--- src/rtl/aes_pkg.sv ---
// Shared types and GF(2^8) helpers for the AES ShiftRows/MixColumns round stage.
// Byte (r,c) of a 128-bit state sits at bits 127-32c-8r downto 120-32c-8r.
package aes_pkg;

  typedef enum logic {
    IDLE = 1'b0,
    MIX  = 1'b1
  } state_e;

  localparam logic [7:0] AES_POLY = 8'h1B;

  function automatic logic [7:0] xtime(input logic [7:0] x);
    return {x[6:0], 1'b0} ^ (x[7] ? AES_POLY : 8'h00);
  endfunction

  // LSB position of byte (r,c): 120-32c-8r == 8*((3-c)*4 + (3-r)).
  function automatic logic [6:0] byte_lsb(input logic [1:0] r, input logic [1:0] c);
    return {~c, ~r, 3'b000};
  endfunction

  function automatic logic [6:0] col_lsb(input logic [1:0] c);
    return {~c, 5'b00000};
  endfunction

  function automatic logic [127:0] shift_rows(input logic [127:0] s);
    logic [127:0] o;
    o = '0;
    for (int c = 0; c < 4; c++) begin
      for (int r = 0; r < 4; r++) begin
        o[byte_lsb(2'(r), 2'(c)) +: 8] = s[byte_lsb(2'(r), 2'(c + r)) +: 8];
      end
    end
    return o;
  endfunction

endpackage

--- src/rtl/mix_single_column.sv ---
// Combinational MixColumns on one 32-bit column; row 0 is the most significant byte.
module mix_single_column
  import aes_pkg::*;
(
  input  logic [31:0] i_col,
  output logic [31:0] o_col
);

  logic [7:0] w_a0, w_a1, w_a2, w_a3;
  logic [7:0] w_x0, w_x1, w_x2, w_x3;

  assign w_a0 = i_col[31:24];
  assign w_a1 = i_col[23:16];
  assign w_a2 = i_col[15:8];
  assign w_a3 = i_col[7:0];

  assign w_x0 = xtime(w_a0);
  assign w_x1 = xtime(w_a1);
  assign w_x2 = xtime(w_a2);
  assign w_x3 = xtime(w_a3);

  // 3a is written as xtime(a)^a.
  assign o_col[31:24] = w_x0 ^ (w_x1 ^ w_a1) ^ w_a2 ^ w_a3;
  assign o_col[23:16] = w_a0 ^ w_x1 ^ (w_x2 ^ w_a2) ^ w_a3;
  assign o_col[15:8]  = w_a0 ^ w_a1 ^ w_x2 ^ (w_x3 ^ w_a3);
  assign o_col[7:0]   = (w_x0 ^ w_a0) ^ w_a1 ^ w_a2 ^ w_x3;

endmodule

--- src/rtl/aes_shift_mix.sv ---
// AES-128 ShiftRows + MixColumns round stage, one column per clock.
// Final rounds bypass MixColumns and emit the ShiftRows result after one cycle.
module aes_shift_mix
  import aes_pkg::*;
(
  input  logic         clk,
  input  logic         reset,
  input  logic         valid_in,
  input  logic         final_in,
  input  logic [127:0] data_in,
  output logic         ready_out,
  output logic         valid_out,
  output logic [127:0] data_out
);

  state_e       r_state;
  state_e       w_next_state;
  logic [1:0]   r_col;
  logic [127:0] r_work;
  logic [127:0] r_data_out;
  logic         r_valid_out;

  logic         w_load_work;
  logic         w_emit_final;
  logic         w_emit_mix;
  logic [127:0] w_shifted;
  logic [31:0]  w_col_in;
  logic [31:0]  w_col_out;
  logic [127:0] w_work_mixed;

  assign w_shifted = shift_rows(data_in);
  assign w_col_in  = r_work[col_lsb(r_col) +: 32];

  mix_single_column u_mix (
    .i_col (w_col_in),
    .o_col (w_col_out)
  );

  always_comb begin
    w_work_mixed = r_work;
    w_work_mixed[col_lsb(r_col) +: 32] = w_col_out;
  end

  always_ff @(posedge clk or negedge reset) begin
    if (!reset) begin
      r_state <= IDLE;
    end else begin
      r_state <= w_next_state;
    end
  end

  always_comb begin
    w_next_state = r_state;
    w_load_work  = 1'b0;
    w_emit_final = 1'b0;
    w_emit_mix   = 1'b0;
    case (r_state)
      IDLE: begin
        if (valid_in) begin
          if (final_in) begin
            w_emit_final = 1'b1;
          end else begin
            w_load_work  = 1'b1;
            w_next_state = MIX;
          end
        end
      end
      MIX: begin
        if (r_col == 2'd3) begin
          w_emit_mix   = 1'b1;
          w_next_state = IDLE;
        end
      end
    endcase
  end

  // The output register only moves on an emit, so partial columns never leak out.
  always_ff @(posedge clk or negedge reset) begin
    if (!reset) begin
      r_col       <= 2'd0;
      r_work      <= '0;
      r_data_out  <= '0;
      r_valid_out <= 1'b0;
    end else begin
      r_valid_out <= w_emit_final | w_emit_mix;
      if (w_load_work) begin
        r_work <= w_shifted;
        r_col  <= 2'd0;
      end else if (r_state == MIX) begin
        r_work <= w_work_mixed;
        r_col  <= r_col + 2'd1;
      end
      if (w_emit_final) begin
        r_data_out <= w_shifted;
      end else if (w_emit_mix) begin
        r_data_out <= w_work_mixed;
      end
    end
  end

  assign ready_out = (r_state == IDLE);
  assign valid_out = r_valid_out;
  assign data_out  = r_data_out;

endmodule

--- config.mk ---
export PLATFORM = asap7
export DESIGN_NAME = aes_shift_mix
export DESIGN_NICKNAME = d
export VERILOG_FILES = /design/src/rtl/aes_pkg.sv /design/src/rtl/mix_single_column.sv /design/src/rtl/aes_shift_mix.sv
export SDC_FILE = /design/constraint.sdc
export NUM_CORES = 1
export LEC_CHECK = 0
export BUFFER_PORTS_ARGS = -buffer_cell BUFx2_ASAP7_75t_R
export CORE_MARGIN = 1.2
export CORE_UTILIZATION = 57
export CORNER = BC
export CTS_CLUSTER_DIAMETER = 10
export CTS_CLUSTER_SIZE = 25
export DETAILED_ROUTE_END_ITERATION = 6
export PLACE_DENSITY_LB_ADDON = 0.15
export SLEW_MARGIN = 5
export SYNTH_ARGS = -nofsm -noshare
export SYNTH_HDL_FRONTEND = slang
export SYNTH_SLANG_ARGS = --single-unit
--- constraint.sdc ---
# times in ps, capacitances in fF
create_clock -name clk -period 730 [get_ports clk]
set_clock_uncertainty 10 [all_clocks]
set_input_delay 36.5 -clock clk [delete_from_list [all_inputs] [get_ports clk]]
set_output_delay 36.5 -clock clk [all_outputs]
set_load 1 [all_outputs]
==> results by group, run 1 <==
Run status
  • Status: complete, no violations

Setup path
  • R2r worst-path depth: 6
  • Worst path arrival time: 505 ps
  • Critical Setup Path Class: reg2reg
  • Startpoint Class: register
  • Crit end category: register
  • CP required: 778 ps
  • R2R setup slack: 273 ps
  • Worst Path Max Fanout: 67

Min path
  • Hold depth: 4
  • Worst Hold Class: in2reg

Floorplan
  • Rows: 70
  • Die W: 21.6 um
  • I/O pin total: 262
  • Chip Height: 21.6 um
  • Initial Util: 57.9%
  • Die area: 465 um^2
  • Core area: 361 um^2

Global route
  • Global-route wire length before repair: 8.71 mm
  • M2 Usage GRT: 34.5%
  • Global Route Usage Sum: 14.6%
  • Largest net degree at the start of global routing: 158
  • Vias in the first global route: 15,700
  • GR Overflow Total: 0
  • Most crowded layer after global routing: M2
  • Grt M4 use: 3.58%
  • GR Layer Usage M3: 30.9%

CTS
  • CTS buffer count: 14
  • Total number of H-tree levels: 1
  • Root Driver: BUFx4
  • Clk Latency, worst-skew pair: 73 ps
  • Clk buf depth: 3
  • CTS tree: built
  • Setup bufs post-CTS: 0
  • CTS clk-pin slew, worst paths: 21 ps
  • Clk sink count: 260

Routing
  • ANT nets after route: 0
  • Drt wl/cell: 2.50 um
  • Post-Route WL: 6.02 mm
  • Vias per std cell: 7.50
  • Initial DRC count: 780
  • TritonRoute pass-1 iters: 5
  • # DRC: 0
  • Total number of vias: 18,100

Timing
  • Setup violations, final: 0
  • RSZ-0062 raised after global routing: no
  • Relative slew slack: 15.5%
  • Fmax: 2190 MHz
  • Min Hold Slack: 1.29 ps
  • Max-slew violations: 0
  • Hold Vio Cnt, Final: 0
  • Worst Tran Pin Value: 270 ps
  • Fin crit period: 457 ps
  • Final period util: 62.5%
  • Final setup TNS: 0 ps

Finish
  • ANT cells: 0
  • FILL cells: 1,702
  • Share of cells above drive strength 1: 47.5%
  • Area grow syn2layout: 32.2%
  • Total Nets Final: 2,397
  • Final instance area: 277 um^2
  • Seq. cell area: 98.6 um^2
  • Non-filler cells in the finished layout: 2,408
  • Multi-input gate area: 90.3 um^2

Yosys
  • FF+latch count, synth: 260
  • Post-synthesis cell count: 1,306
  • Cell Area, Synth: 209 um^2
  • Yosys warning count: 1
  • Synth Flop Type: DFFASRHQNx1
  • Yosys top cell area share: 47.1%
  • Area contributors post-synth: DFFASRHQNx1 47%, AO222x2 10%, AO221x1 9.0%
  • Sequential-to-total area share from yosys stat: 47.1%
  • Asr flop ratio synth: 100%
  • Top post-synthesis cells by count: 260 x DFFASRHQNx1, 260 x INVx1, 142 x NOR2x1
  • Cell accounting for the most synthesized area: DFFASRHQNx1
  • Mean Syn Cell Area: 0.160 um^2
  • Synth cell types: 28

Placement
  • HPWL after detailed placement: 3.68 mm
  • Placed instance area: 236 um^2
  • Placed insts: 1,871
  • Routability Congestion: 0.587
  • I/O Buffers: 261

Flow run
  • Max-cap viol count: 0
cells in the final DEF (no fill, tap or decap), types with 3 or more instances in the layout:
master | Yosys | routed
BUFx2 | 76 | 778
BUFx6f | 4 | 3
BUFx8 | 0 | 14
XOR2x2 | 16 | 16
XOR2x1 | 4 | 4
DFFASRHQNx1 | 260 | 260
NOR2x1 | 142 | 142
BUFx3 | 17 | 5
BUFx4 | 0 | 3
OAI21x1 | 4 | 4
OA211x2 | 61 | 61
AO222x2 | 125 | 125
NOR2x2 | 21 | 21
INVx1 | 260 | 260
XNOR2x2 | 37 | 37
AND3x1 | 4 | 3
NAND2x1 | 65 | 65
AO21x1 | 10 | 9
AO221x1 | 129 | 129
TIEHIx1 | 1 | 260
XNOR2x1 | 52 | 52
timing repair:
action,in CTS,in global routing
endpoints found under the setup margin,0,0
hold buffers,379,139
hold endpoints to repair,334,119
layout make-up:
| cell class | instances | share of cell area, % |
|---|---|---|
| sequential | 260 | 35.6 |
| multi-input combinational | 681 | 32.6 |
| timing repair buffer | 787 | 20.9 |
| inverter | 261 | 4.13 |
| tie | 260 | 4.11 |
| tap | 140 | 1.48 |
| clock buffer | 17 | 0.960 |
| clock inverter | 2 | 0.142 |
registers in the layout, summed over array words and instances (netlist names):
register,flops
data_out,128
r_work,128
r_col,2
r_state,1
valid_out,1
cell families (layout without fill, tap and decap cells):
kind of cell    Yosys count  count (layout)  share of synthesized area, %
buf+inv                 364            1067                          9.78
other cells               1             260                        0.0209
simple gates            237             237                          10.5
compound gates          335             335                          23.9
xor+xnor                109             109                          8.75
flops                   260             260                          47.1
worst max-delay path, cell delays in order (launching register included):
cell and delay, ps:
DFFASRHQNx1 126, NOR2x1 63, AO21x2 55, BUFx6f 33, NOR2x1 29, AO221x1 24, BUFx2 15
through the flow:
step                      setup slack (ps)  utilization (%)
after CTS                              300             73.7
after detailed placement               315             65.2
after floorplan                        473                -
after global placement                 317             65.2
final                                  273             76.5
after global routing                   276             76.5
routing by layer:
metal / vias to the layer above / wire length [um]
M7: - / 0
M6: 0 / 0
M5: 4 / 188
M3: 2137 / 3040
M1: 6161 / -
M4: 250 / 1110
M2: 9513 / 1690
final timing paths:
check / to / startpoint
setup / recovery: data_out[94] / r_col[1]
min in group asynchronous: data_out[30] / reset
hold / removal: r_work[74] / data_in[10]
setup reg to reg: data_out[94] / r_col[1]
max in group asynchronous: r_work[47] / reset
hold reg to reg: r_work[6] / r_work[6]
Power of run 1 is not shown: default switching activity piles up to over one toggle a cycle in this logic, so the estimate is an artifact.
==> inputs of run 2 (changes only) <==
Settings changed: ABC_AREA from default to 1, CORE_UTILIZATION 57 to 54.
Clock period 730 ps to 410 ps, I/O delays scaled along.
==> run 2 against run 1 <==
Compared with the run above:
- the run now ends with negative hold slack, max-slew violations unresolved
- sequential share of layout area decreased by 6.7 points
- non-clock buffer count increased by 226
- synthesized area increased by 21%
- critical path depth increased by 5
- worst hold slack got worse by 1.4 ps
- count of clock-buffer cells in the layout increased by 3
- register-to-register slack got worse by 270 ps
- global-route usage increased by 0.98 points
- die area increased by 25%
- first-iteration DRC count decreased by 43%
- flip-flop and latch count unchanged
- wire length increased by 34%
==> results by group, run 2 <==
Run status
  • Status: finished, violations left
  • Failing checks: negative hold slack, max-slew violations

Floorplan
  • I/O pin total: 262 (unchanged)
  • Initial Util: 55.1% (-2.8 points)
  • Chip Height: 24.1 um (+12%)
  • Rows: 79 (+13%)
  • Die area: 580 um^2 (+25%)
  • Die W: 24.1 um (+12%)
  • Core area: 461 um^2 (+28%)

Global route
  • Largest net degree at the start of global routing: 81 (-49%)
  • GR Overflow Total: 0 (unchanged)
  • Vias in the first global route: 19,600 (+25%)
  • Global Route Usage Sum: 15.6% (+0.98 points)
  • Global-route wire length before repair: 11.4 mm (+31%)

Flow run
  • Max-cap viol count: 0 (unchanged)

Timing
  • Worst Tran Pin Value: 414 ps (+144 ps)
  • Fmax: 2460 MHz (+12%)
  • Fin crit period: 406 ps (-50.5 ps)
  • Final period util: 99.0% (+37 points)
  • Min Hold Slack: -0.142 ps (-1.43 ps)
  • RSZ-0062 raised after global routing: no
  • Max-slew violations: 41 (+41)
  • Final setup TNS: 0 ps (unchanged)
  • Hold Vio Cnt, Final: 1 (+1)
  • Relative slew slack: -29.3% (-45 points)
  • Setup violations, final: 0 (unchanged)

CTS
  • CTS clk-pin slew, worst paths: 15 ps (-6 ps)
  • Clk sink count: 260 (unchanged)
  • # resized after CTS: 0
  • CTS buffer count: 16 (+2)
  • Total number of H-tree levels: 1 (unchanged)
  • CTS tree: built
  • Clk Latency, worst-skew pair: 69 ps (-5 ps)
  • Root Driver: BUFx8
  • Clk buf depth: 3 (unchanged)

Yosys
  • Synth cell types: 29 (+3.6%)
  • Post-synthesis cell count: 1,768 (+35%)
  • Asr flop ratio synth: 100% (unchanged)
  • FF+latch count, synth: 260 (unchanged)
  • Cell Area, Synth: 254 um^2 (+21%)
  • Area contributors post-synth: DFFASRHQNx1 39%, OAI21x1 12%, AOI22x1 11%
  • Cell accounting for the most synthesized area: DFFASRHQNx1
  • Yosys top cell area share: 38.8% (-8.3 points)
  • Top post-synthesis cells by count: 269 x INVx1, 260 x DFFASRHQNx1, 256 x OAI21x1
  • Top-count cell post-synth: INVx1
  • Sequential-to-total area share from yosys stat: 38.8% (-8.3 points)
  • Mean Syn Cell Area: 0.144 um^2 (-10%)
  • Synth Flop Type: DFFASRHQNx1
  • Yosys warning count: 1 (unchanged)

Finish
  • ANT cells: 0 (unchanged)
  • Total Nets Final: 3,064 (+28%)
  • FILL cells: 2,297 (+35%)
  • Area grow syn2layout: 34.3%
  • Most frequent cells in the layout: 967 x BUFx2, 268 x INVx1, 260 x DFFASRHQNx1, 260 x TIEHIx1, 256 x OAI21x1
  • Share of cells above drive strength 1: 42.3% (-5.2 points)
  • Commonest non-fill, non-tap cell in the layout: BUFx2

Placement
  • Routability Congestion: 0.632 (+7.7%)
  • I/O Buffers: 261 (unchanged)
  • HPWL after detailed placement: 5.28 mm (+43%)

Setup path
  • Startpoint Class: register
  • Worst path arrival time: 446 ps (-59 ps)
  • CP required: 450 ps (-328 ps)
  • Crit end category: register
  • Worst Path Max Fanout: 67 (unchanged)
  • Critical Setup Path Class: reg2reg

Routing
  • Routed M2 length: 2.36 mm (+40%)
  • M4 Wirelength: 947 um (-15%)
  • ANT nets after route: 0 (unchanged)
  • Vias per std cell: 7.27 (-3.1%)
  • TritonRoute pass-1 iters: 4 (-1)
  • Initial DRC count: 447 (-43%)
  • Total number of vias: 22,500 (+25%)
  • DR WL M3: 4.38 mm (+44%)
  • Post-Route WL: 8.05 mm (+34%)
  • # DRC: 0 (unchanged)
  • Drt wl/cell: 2.60 um (+3.9%)

Min path
  • Worst Hold Class: in2async
run 2: final timing paths:
path | startpoint | end | slack, ps | depth (start not counted)
setup / recovery | r_col[0] | data_out[98] | 4 | 11
hold / removal | reset | r_work[55] | -0.1 | 5
setup reg to reg | r_col[0] | data_out[98] | 4 | 11
hold reg to reg | data_out[67] | data_out[67] | 37 | 3
max in group asynchronous | reset | data_out[5] | 300 | 6
min in group clk | data_in[97] | r_work[65] | 1 | 6
run 2: stage by stage:
step	hold slack, ps	setup WS [ps]	area [um^2]	utilization (%)	std cells
2_1_floorplan	-6.40	151	265	-	2027
6_report	-0.142	3.93	341	74.0	3099
5_1_grt	-0.330	0.0310	341	74.0	3099
3_3_place_gp	18.3	80.3	282	61.2	2359
4_1_cts	-41.6	45.8	324	70.3	2864
3_5_place_dp	19.6	78.4	282	61.2	2359
run 2: worst max-delay path: stages, from the launching register on:
cell	delay, ps
DFFASRHQNx1	43
BUFx6f	17
BUFx6f	22
NOR2x2	40
AND2x2	34
NOR2x2	27
BUFx3	31
BUFx3	33
AOI22x1	10
BUFx2	22
OAI21x1	5
BUFx2	16
run 2: area by class of cell:
| class | count | area, um^2 | share of cell area, % |
|---|---|---|---|
| Clock buffer | 20 | 5.54 | 1.62 |
| Clock inverter | 7 | 1.21 | 0.355 |
| Inverter | 275 | 12.3 | 3.60 |
| Multi-Input combinational cell | 1106 | 132 | 38.7 |
| Sequential cell | 260 | 98.6 | 28.9 |
| Tap cell | 158 | 4.61 | 1.35 |
| Tie cell | 260 | 11.4 | 3.33 |
| Timing Repair Buffer | 1013 | 75.5 | 22.1 |
run 2: cells by family (layout without fill, tap and decap cells):
family / after synthesis / after routing / share of synthesized area, %
other: 1 / 260 / 0.0172
XOR/XNOR: 116 / 116 / 7.53
AND/OR/NAND/NOR: 303 / 303 / 10.8
buffers and inverters: 401 / 1315 / 9.27
AO/OA/AOI/OAI: 687 / 687 / 33.5
flip-flops: 260 / 260 / 38.8
run 2: layer usage:
| layer | up-vias | GRT usage, % |
|---|---|---|
| M4 | 271 | 2.87 |
| M5 | 2 | 3.73 |
| M1 | 7904 | - |
| M2 | 12400 | 33.8 |
| M3 | 1913 | 34.9 |
| M6 | 0 | 0 |
| M7 | - | 0 |
run 2: repair_timing:
| action | 4_1_cts | 5_1_grt |
|---|---|---|
| hold buffers | 478 | 229 |
| endpoints found under the hold margin | 343 | 102 |
| setup buffers | 0 | 6 |
| setup endpoints to repair | 0 | 19 |
Power of run 2 is left out for the same reason.
==> inputs of run 3 (changes only) <==
Settings changed: ABC_AREA 1 to default, BUFFER_PORTS_ARGS -buffer_cell BUFx2_ASAP7_75t_R to default, CORE_UTILIZATION 54 to 57, DONT_BUFFER_PORTS from default to 1.
Clock period 410 ps to 420 ps, I/O delays scaled along.
==> run 3 against run 2 <==
Compared with the run above:
- the flow finishes with violations (negative hold slack)
- non-clock buffer count fell by 266
- flip-flop and latch count did not move
- cell count fell by 24%
- core utilization rose by 2.0 points
- final area fell by 19%
- critical path depth fell by 6
- die area fell by 20%
- via count fell by 20%
- register-to-register slack improved by 63 ps
- count of clock-buffer cells in the layout fell by 3
- critical endpoint is now r_work[90]
- largest cell class is now sequential cells
==> results by group, run 3 (synthesis results as in run 1) <==
Run status
  • Status: finished, violations left
  • Failing checks: negative hold slack

Setup path
  • Startpoint Class: register
  • R2R setup slack: 67 ps (+63 ps)
  • Critical Setup Path Class: reg2reg
  • Worst Path Max Fanout: 65 (-3.0%)
  • Critical-path top delay cell: DFFASRHQNx1
  • Max incr delay on CP: 86 ps (+43 ps)
  • Buf/Inv on CP: 2 (-4)
  • CP required: 476 ps (+26 ps)
  • Worst path arrival time: 409 ps (-37 ps)
  • CP cell instances: OAI21x1, AND2x2, BUFx6f, AO222x2, BUFx2
  • CP delay by family, top: compound AO/OA/AOI/OAI gates
  • Crit end category: register

Global route
  • Global Route Usage Sum: 13.6% (-2.0 points)
  • Largest net degree at the start of global routing: 249 (+210%)
  • Vias in the first global route: 13,900 (-29%)
  • Global-route wire length before repair: 8.04 mm (-30%)
  • GR Overflow Total: 0 (unchanged)

Finish
  • ANT cells: 0 (unchanged)
  • Multi-input gate area: 90.2 um^2 (-32%)
  • FILL cells: 1,645 (-28%)
  • Share of cells above drive strength 1: 46.5% (+4.2 points)
  • Most frequent cells in the layout: 725 x BUFx2, 260 x INVx1, 260 x DFFASRHQNx1, 260 x TIEHIx1, 142 x NOR2x1
  • Post-layout util: 76.0% (+2.0 points)
  • Commonest non-fill, non-tap cell in the layout: BUFx2
  • Area grow syn2layout: 31.2%
  • Total Nets Final: 2,357 (-23%)
  • Seq. cell area: 98.6 um^2 (unchanged)

Timing
  • Final period util: 84.1% (-15 points)
  • Setup violations, final: 0 (unchanged)
  • Min Hold Slack: -28.3 ps (-28.1 ps)
  • Worst Tran Pin Value: 257 ps (-156 ps)
  • Hold Vio Cnt, Final: 119 (+118)
  • Relative slew slack: 19.6% (+49 points)
  • Fin crit period: 353 ps (-53.0 ps)
  • Max-slew violations: 0 (-100%)
  • Final setup TNS: 0 ps (unchanged)
  • Fmax: 2830 MHz (+15%)
  • RSZ-0062 raised after global routing: no

Routing
  • TritonRoute pass-1 iters: 5 (+1)
  • Total number of vias: 18,000 (-20%)
  • Initial DRC count: 685 (+53%)
  • ANT nets after route: 0 (unchanged)
  • Drt wl/cell: 2.51 um (-3.3%)
  • # DRC: 0 (unchanged)
  • Post-Route WL: 5.95 mm (-26%)
  • Vias per std cell: 7.59 (+4.4%)

Floorplan
  • Die area: 465 um^2 (-20%)
  • Core area: 361 um^2 (-22%)
  • I/O pin total: 262 (unchanged)
  • Die W: 21.6 um (-10%)
  • Rows: 70 (-11%)
  • Chip Height: 21.6 um (-10%)
  • Initial Util: 57.9% (+2.8 points)

CTS
  • CTS clk-pin slew, worst paths: 24 ps (+8 ps)
  • Clk buf depth: 3 (unchanged)
  • Clk Latency, worst-skew pair: 71 ps (+3 ps)
  • Clk sink count: 260 (unchanged)
  • Root Driver: BUFx4
  • Total number of H-tree levels: 1 (unchanged)
  • CTS tree: built
  • CTS buffer count: 14 (-2)
  • Setup bufs post-CTS: 0 (unchanged)

Placement
  • Routability Congestion: 0.576 (-8.8%)
  • I/O Buffers: 0 (-100%)
  • HPWL after detailed placement: 3.60 mm (-32%)

Min path
  • Worst Hold Class: in2reg

Flow run
  • Max-cap viol count: 0 (unchanged)
## run 3: timing repair
item | 4_1_cts | 5_1_grt
hold buffers | 330 | 395
endpoints found under the setup margin | 0 | 0
endpoints found under the hold margin | 518 | 316
## run 3: worst min-delay path, cell delays in order
cell and delay (ps):
BUFx2 12, AO221x1 18, BUFx2 13
## run 3: final cells by class
class                      count  share of cell area (%)
inverter                     261                    4.16
timing repair buffer         747                    20.4
sequential                   260                    35.9
clock inverter                 2                  0.0637
tap                          140                    1.49
multi-input combinational    681                    32.8
tie                          260                    4.14
clock buffer                  17                   0.988
## run 3: routing by layer
| layer | vias up | GRT usage, % | wire length (um) |
|---|---|---|---|
| M1 | 6084 | - | - |
| M2 | 9651 | 33.8 | 1810 |
| M3 | 2041 | 27.0 | 2970 |
| M4 | 198 | 3.34 | 986 |
| M5 | 0 | 2.47 | 182 |
| M6 | 0 | 0 | 0 |
| M7 | - | 0 | 0 |
## run 3: path summary, 6_finish.rpt
kind / startpoint / to / cells past startpoint
min in group asynchronous: reset / r_work[30] / 7
max: r_state / r_work[90] / 5
min: data_in[25] / data_out[25] / 3
min reg2reg: r_work[25] / r_work[25] / 2
max in group asynchronous: reset / r_work[80] / 9
max reg2reg: r_state / r_work[90] / 5
## run 3: stage by stage
stage               instance area (um^2)  worst slack, ps  cells  hold slack (ps)
CTS                                  245             98.2   1971            -56.2
floorplan                            221              163   1565            -5.90
global placement                     218              119   1622             4.35
global route                         275             65.9   2368            -31.5
detailed placement                   218              108   1622             3.93
finish                               275             66.9   2368            -28.3
Power of run 3 is left out for the same reason.
